`src/rtl/ras_stack.sv`:
```
// Return-address stack: circular register file with wrapping SP and saturating count.
// Define RAS_WRAP_EN to let a push while full overwrite the oldest entry (default: drop it).
module ras_stack #(
  parameter int DEPTH = 8,
  parameter int PTR_W = 3
) (
  input  logic        CLK,
  input  logic        RST,
  input  logic        PUSH,
  input  logic        POP,
  input  logic [31:0] PUSH_ADDR,
  output logic [31:0] TOP,
  output logic        EMPTY,
  output logic        FULL,
  output logic        UNDERFLOW,
  output logic        OVERFLOW
);

`ifdef RAS_WRAP_EN
  localparam bit LP_WRAP = 1'b1;
`else
  localparam bit LP_WRAP = 1'b0;
`endif
  localparam logic [PTR_W:0] LP_DEPTH = (PTR_W+1)'(DEPTH);

  logic [DEPTH-1:0][31:0] r_mem;
  logic [PTR_W-1:0]       r_sp;
  logic [PTR_W:0]         r_cnt;
  logic                   r_underflow, r_overflow;

  logic [PTR_W-1:0] w_sp_inc, w_sp_dec;
  logic             w_empty, w_full;
  logic             w_do_push, w_do_pop, w_do_repl;

  assign w_sp_inc = r_sp + 1'b1;
  assign w_sp_dec = r_sp - 1'b1;
  assign w_empty  = (r_cnt == '0);
  assign w_full   = (r_cnt == LP_DEPTH);

  // Push+pop on an empty stack degenerates to a plain push.
  assign w_do_push = PUSH && (!POP || w_empty) && (!w_full || LP_WRAP || POP);
  assign w_do_pop  = POP && !PUSH && !w_empty;
  assign w_do_repl = PUSH && POP && !w_empty;

  always_ff @(posedge CLK or posedge RST) begin
    if (RST) begin
      r_mem       <= '0;
      r_sp        <= '0;
      r_cnt       <= '0;
      r_underflow <= 1'b0;
      r_overflow  <= 1'b0;
    end else begin
      r_underflow <= POP && !PUSH && w_empty;
      r_overflow  <= PUSH && !POP && w_full;
      if (w_do_push) begin
        r_sp            <= w_sp_inc;
        r_mem[w_sp_inc] <= PUSH_ADDR;
        if (!w_full) r_cnt <= r_cnt + 1'b1;
      end else if (w_do_pop) begin
        r_sp  <= w_sp_dec;
        r_cnt <= r_cnt - 1'b1;
      end else if (w_do_repl) begin
        r_mem[r_sp] <= PUSH_ADDR;
      end
    end
  end

  // Registered-state only: fetch can consume TOP in the same cycle it asserts POP.
  assign TOP       = w_empty ? 32'h0 : r_mem[r_sp];
  assign EMPTY     = w_empty;
  assign FULL      = w_full;
  assign UNDERFLOW = r_underflow;
  assign OVERFLOW  = r_overflow;

endmodule
```
`config.mk`:
```
export PLATFORM = ihp-sg13g2
export DESIGN_NAME = ras_stack
export DESIGN_NICKNAME = d
export VERILOG_FILES = /design/src/rtl/ras_stack.sv
export SDC_FILE = /design/constraint.sdc
export NUM_CORES = 1
export LEC_CHECK = 0
export BUFFER_PORTS_ARGS = -buffer_cell sg13g2_buf_2
export CORE_MARGIN = 17
export CORE_UTILIZATION = 40
export CTS_BUF_LIST = sg13g2_buf_2
export CTS_CLUSTER_DIAMETER = 120
export CTS_CLUSTER_SIZE = 5
export DETAILED_ROUTE_END_ITERATION = 12
export PLACE_DENSITY = 0.64
export SYNTH_ARGS = -nofsm -noshare
export SYNTH_HDL_FRONTEND = slang
export SYNTH_SLANG_ARGS = --single-unit
```
`constraint.sdc`:
```
create_clock -name CLK -period 4.8 [get_ports CLK]
set_input_delay 0.48 -clock CLK [delete_from_list [all_inputs] [get_ports CLK]]
set_output_delay 0.48 -clock CLK [all_outputs]
set_load 0.02 [all_outputs]
```
==> impl_metrics.json, run 1 <==
{
  "worstMarginPinSlew_ns": 0.604,
  "antenna_found_initial": 1,
  "detailed_routed_wire_length_on_metal3_um": 19400,
  "clock_tree.htree_level_count": 3,
  "detail_route.first_pass.iterations": 4,
  "vias_in_the_first_global_route": 7971,
  "relSlewSlack": 0.759,
  "number_of_nets_in_the_synthesized_netlist": 885,
  "cts_post_setup_buffers_inserted": 0,
  "leakage_nw": 2240,
  "cts-root-buf": "sg13g2_buf_2",
  "outcome": "finished clean",
  "clk_pin_slew_ns": 0.06,
  "initial_utilization": 0.405,
  "drt_first_iter_violations": 269,
  "cp.required_ns": 4.32,
  "timing_worst_setup_path_type": "reg2out",
  "finalSetupTns_ns": 0,
  "synth_area_per_cell_sq_um": 27.3,
  "min_path_type": "in2reg",
  "pwr_density_cell_mw_per_mm2": 359,
  "core_sq_mm": 0.0572,
  "grt_first_pass_wirelength_um": 60100,
  "rrSetupSlack_ns": 2.66,
  "post_synthesis_instance_area_sq_mm": 0.0232,
  "metal2Wirelength_um": 19800,
  "post_drt_via_cell_ratio": 7.04,
  "globalRoute.totalOverflow": 0,
  "drt.antenna.violating_nets": 0,
  "critPathCaptureType": "output pin",
  "layout.area.seq_sq_mm": 0.0130,
  "wl_metal4_um": 209,
  "die_span_x_um": 275,
  "dp_hpwl_um": 27800,
  "total_switching_power_mw": 2.08,
  "reg2reg_depth": 7,
  "post_cts_hold_buffer_count": 0,
  "ir_worst_vdd_v": 0.00247,
  "worst_r2r_startpoint": "r_sp[1]",
  "ioPinCount": 72,
  "vias": 7088,
  "grt_max_degree": 9,
  "power.share.switching": 0.244,
  "areaGrowthSynthToFinish_pct": 2.30,
  "fin_crit_ns": 2.93,
  "post-place-ws_ns": 2.33,
  "drcViolationCount": 0,
  "crit_fanout": 8,
  "skew_ns": 0.0258,
  "min-delay-start": "PUSH_ADDR[10]",
  "clk_path_buf_depth": 3,
  "power.combinational.fraction": 0.337,
  "numClockSinks": 265,
  "hold_path_depth": 2,
  "count_of_different_cell_masters_after_synthesis": 30,
  "hold_violations": 0,
  "worst_hold_path.endpoint": "r_mem[74]",
  "ys_ff_latch": 265,
  "routed_wire_length_per_instance_um": 39.1,
  "dieHeight_um": 275,
  "inserted_diodes": 0,
  "tap_cell_count": 0,
  "worst_slack_ns": 1.87,
  "regToRegEndpoint": "r_mem[140]",
  "synthCells": 849,
  "area_used_by_multi_input_combinational_logic_sq_mm": 0.00857,
  "cts_tree": "done",
  "share_clk_of_total_power": 0.092,
  "timing.critical_path.arrival_ns": 2.45,
  "power_report.internal_total_mw": 6.43,
  "tritoncts.num_buffers": 63,
  "grt_use_total": 0.0682,
  "fmax_mhz": 341,
  "placement.io_buffers": 71,
  "setup_violations": 0,
  "post-route-period-util": 0.610,
  "final_layout_size_suffix_gt1_frac": 0.140,
  "synthesis.yosys.warnings": 1,
  "ctsResizeCount": 0,
  "setup.worst_path.start_class": "flip-flop",
  "layout.nets": 1040,
  "seq_power_share": 0.570,
  "num-fill-cells": 3293,
  "timing_max_transition_violations_final": 0,
  "totalWireLength_um": 39400,
  "post_synthesis_sequential_area_ratio": 0.560,
  "synth_ff_type": "sg13g2_dfrbpq_1",
  "num_rows": 63,
  "maxCapViolations": 0,
  "drv_fanout": 0,
  "gp_congestion": 0.490,
  "die_area_sq_mm": 0.0754,
  "clock_network_latency_to_the_later_pin_of_the_worst_skew_pair_ns": 0.46,
  "rsz0062_at_grt": "no"
}
-- area by class of cell --
| type | count | area share |
|---|---|---|
| timing repair buffer | 190 | 0.0636 |
| multi-input combinational | 479 | 0.362 |
| clock inverter | 3 | 0.000919 |
| sequential | 265 | 0.548 |
| clock buffer | 65 | 0.0249 |
| inverter | 5 | 0.00130 |
-- sequential cells by signal, summed over array words and instances (netlist names) --
name	flops
OVERFLOW	1
r_mem	256
r_sp	3
r_cnt	4
UNDERFLOW	1
-- critical path, stage by stage (launching register included) --
cell             delay, ns
sg13g2_dfrbpq_1       0.26
sg13g2_buf_1          0.22
sg13g2_buf_1          0.27
sg13g2_buf_1          0.31
sg13g2_buf_1          0.36
sg13g2_mux4_1         0.32
sg13g2_nand2b_1       0.05
sg13g2_a21oi_1        0.08
sg13g2_buf_2          0.12
-- kinds of logic after synthesis --
kind of cell           after synthesis  share of synthesized area
flip-flops                         265                      0.560
AO/OA/AOI/OAI                       46                     0.0188
XOR/XNOR                             5                    0.00313
multiplexers                       321                      0.307
AND/OR/NAND/NOR                    107                     0.0414
buffers and inverters              105                     0.0698
-- metal layers --
layer	part of all wire	global-route usage	vias to the layer above
Metal5	0	0	-
Metal4	0.0053	0	0
Metal3	0.49	0.122	52
Metal2	0.50	0.153	3400
Metal1	-	-	3636
-- per-stage QoR --
step	power (mW)	hold slack (ns)	utilization	instance area [sq um]	instances
2_1_floorplan	7.22	0.299	-	23200	849
3_3_place_gp	7.79	0.308	0.404	23100	939
3_5_place_dp	7.81	0.310	0.404	23100	939
4_1_cts	8.56	0.223	0.415	23700	1007
5_1_grt	8.92	0.176	0.415	23700	1007
6_report	8.51	0.249	0.415	23700	1007
-- synth_stat cells, drive strengths merged (3+ instances only) --
| cell | n | share of area |
|---|---|---|
| a21oi | 38 | 0.015 |
| and2 | 5 | 0.0020 |
| and4 | 3 | 0.0019 |
| buf | 100 | 0.069 |
| dfrbpq | 265 | 0.56 |
| inv | 5 | 0.0013 |
| mux2 | 257 | 0.20 |
| mux4 | 64 | 0.11 |
| nand2 | 32 | 0.010 |
| nand2b | 37 | 0.014 |
| nor2 | 6 | 0.0019 |
| nor2b | 3 | 0.0012 |
| nor3 | 10 | 0.0045 |
| o21ai | 3 | 0.0012 |
| xnor2 | 5 | 0.0031 |
-- cells in the final DEF (no fill, tap or decap), types with 3 or more instances in the layout --
| cell | instances |
|---|---|
| sg13g2_buf_1 | 119 |
| sg13g2_xnor2_1 | 5 |
| sg13g2_dfrbpq_1 | 265 |
| sg13g2_mux2_1 | 257 |
| sg13g2_nor2b_1 | 3 |
| sg13g2_a21oi_1 | 38 |
| sg13g2_buf_2 | 136 |
| sg13g2_nand2b_1 | 37 |
| sg13g2_and2_1 | 5 |
| sg13g2_nand2_1 | 32 |
| sg13g2_nor3_1 | 8 |
| sg13g2_nor2_1 | 6 |
| sg13g2_o21ai_1 | 3 |
| sg13g2_inv_1 | 5 |
| sg13g2_mux4_1 | 64 |
| sg13g2_and4_1 | 3 |
-- how the worst max path moves through the flow --
stage	cells after the start	startpoint	end
detailed placement	8	r_sp[0]	TOP[21]
finish	8	r_sp[0]	TOP[14]
floorplan	1	RST	OVERFLOW
CTS	8	r_sp[0]	TOP[21]
global route	8	r_sp[0]	TOP[21]
global placement	8	r_sp[0]	TOP[21]
-- power groups by stage --
stage / logic [mW] / registers [mW] / clock network [mW]
after detailed placement: 2.90 / 4.91 / 0
after floorplan: 2.44 / 4.77 / 0
after global placement: 2.88 / 4.91 / 0
after global routing: 3.12 / 4.93 / 0.876
final: 2.87 / 4.85 / 0.783
after CTS: 2.92 / 4.86 / 0.784
No activity file was read; power rests on OpenSTA's default activity.
==> run 2: changes to the inputs <==
- PLACE_DENSITY: 0.64 -> 0.62
- clock period: 4.8 -> 2.9 ns (I/O delays scaled with it)
==> run 2 against run 1 <==
Non-clock buffer count grew 5. Clock skew shrank 0.0042 ns. Wire length shrank 0.41%. First-iteration DRC count grew 4.1%. Total power grew 65%. Highest routed layer is now Metal5.
==> impl_metrics.json, run 2 (synthesis results as in run 1) <==
{
  "layout.nets": 1044,
  "timing_worst_setup_path_type": "reg2out",
  "pwr_density_cell_mw_per_mm2": 592,
  "leakage_nw": 2230,
  "layout_utilization": 0.415,
  "biggest_registers_after_layout": "r_mem (256), r_cnt (4), r_sp (3)",
  "crit_path_top_delay_cell": "sg13g2_buf_1",
  "drt.antenna.violating_nets": 0,
  "crit_fanout": 8,
  "hold_violations": 0,
  "clk_pin_slew_ns": 0.07,
  "placement.io_buffers": 71,
  "final_layout_size_suffix_gt1_frac": 0.153,
  "most_flops_register": "r_mem",
  "timing_max_transition_violations_final": 0,
  "drt_first_iter_violations": 280,
  "drv_fanout": 0,
  "cts_tree": "done",
  "min_path_type": "in2reg",
  "areaGrowthSynthToFinish_pct": 2.47,
  "dpl.cell_count": 944,
  "layout.cells.most_common": "sg13g2_dfrbpq_1",
  "timing.critical_path.slowest_cell_delay_ns": 0.32,
  "detail_route.first_pass.iterations": 5,
  "numClockSinks": 265,
  "globalRoute.totalOverflow": 0,
  "critical-path-top-cell-by-count": "sg13g2_buf_2",
  "worst_hold_path.endpoint": "r_mem[178]",
  "dp_hpwl_um": 28000,
  "total_power_mw": 14.1,
  "outcome": "finished clean",
  "tap_cell_count": 0,
  "setup_violations": 0,
  "clock_network_latency_to_the_later_pin_of_the_worst_skew_pair_ns": 0.45,
  "largest_register_ff_count": 256,
  "totalWireLength_um": 39200,
  "cell_chain_of_the_critical_path": "buf_2 -> buf_2 -> buf_1 -> buf_1 -> mux4_1 -> nand2b_1 -> a21oi_1 -> buf_2",
  "rsz0062_at_grt": "no",
  "final_area_sq_mm": 0.0237,
  "die_area_sq_mm": 0.0754,
  "relSlewSlack": 0.666,
  "worst_r2r_startpoint": "r_sp[0]",
  "ioPinCount": 72,
  "fmax_mhz": 403,
  "metal2Wirelength_um": 19500,
  "clk_path_buf_depth": 3,
  "ctsResizeCount": 0,
  "rrSetupSlack_ns": 0.84,
  "inserted_diodes": 0,
  "ir_worst_vdd_v": 0.00569,
  "most-common-layout-cells": "sg13g2_dfrbpq_1 (265), sg13g2_mux2_1 (257), sg13g2_buf_2 (150), sg13g2_buf_1 (110), sg13g2_mux4_1 (64)",
  "cts-root-buf": "sg13g2_buf_2",
  "reg2reg_depth": 6,
  "maxUsedRoutingLayer": "Metal5",
  "grt_use_total": 0.0680,
  "gp_congestion": 0.482,
  "regToRegEndpoint": "r_mem[163]",
  "vias": 7059,
  "post_drt_via_cell_ratio": 7.00,
  "tritoncts.num_buffers": 62,
  "initial_utilization": 0.405,
  "grt_first_pass_wirelength_um": 60400,
  "maxCapViolations": 0,
  "hold_path_depth": 2,
  "wl_metal4_um": 226,
  "post-route-period-util": 0.856,
  "detailed_routed_wire_length_on_metal3_um": 19500,
  "drcViolationCount": 0,
  "dpl_cell_area_sq_mm": 0.0232,
  "final_cells": 1009,
  "core_sq_mm": 0.0572,
  "min-delay-start": "PUSH_ADDR[18]",
  "timing.critical_path.arrival_ns": 2.19,
  "num-fill-cells": 3304,
  "cp.required_ns": 2.61,
  "worstMarginPinSlew_ns": 0.836,
  "grt_max_degree": 9,
  "critPathBufInv": 5,
  "skew_ns": 0.0216,
  "cp_top_family": "buffers and inverters",
  "fin_crit_ns": 2.48,
  "dieHeight_um": 275,
  "finalSetupTns_ns": 0,
  "critPathCaptureType": "output pin",
  "die_span_x_um": 275,
  "post_cts_hold_buffer_count": 0,
  "vias_in_the_first_global_route": 8204,
  "setup.worst_path.start_class": "flip-flop",
  "antenna_found_initial": 1,
  "routed_wire_length_per_instance_um": 38.9,
  "clock_tree.htree_level_count": 3,
  "cts_post_setup_buffers_inserted": 0,
  "num_rows": 63
}
==> run 2: worst max path at each step <==
stage                endpoint     from  cells past startpoint
finish                TOP[19]  r_sp[0]                      8
global route          TOP[18]  r_sp[0]                      8
CTS                   TOP[17]  r_sp[0]                      8
detailed placement  r_mem[47]  r_sp[0]                      7
global placement    r_mem[47]  r_sp[0]                      7
floorplan            OVERFLOW      RST                      1
==> run 2: metal layers <==
metal	track usage	vias up
Metal1	-	3639
Metal2	0.152	3379
Metal3	0.122	39
Metal4	0	2
Metal5	0	-
==> run 2: cell type report <==
class                           count  area, sq um  area share
Inverter                            5         30.8     0.00130
Clock buffer                       65          590      0.0248
Timing Repair Buffer              195         1570      0.0661
Sequential cell                   265        13000       0.547
Multi-Input combinational cell    479         8570       0.361
==> run 2: through the flow <==
| stage | hold slack (ns) | setup WS, ns |
|---|---|---|
| global route | 0.00974 | 0.201 |
| CTS | 0.0594 | 0.360 |
| global placement | 0.308 | 0.815 |
| detailed placement | 0.309 | 0.806 |
| finish | 0.0826 | 0.416 |
| floorplan | 0.299 | 0.138 |
==> run 2: power by group <==
group	internal, mW	total [mW]	switching (mW)
clock network	0.438	1.27	0.828
registers	7.40	8.03	0.628
logic	2.80	4.76	1.96
total	10.6	14.1	3.42
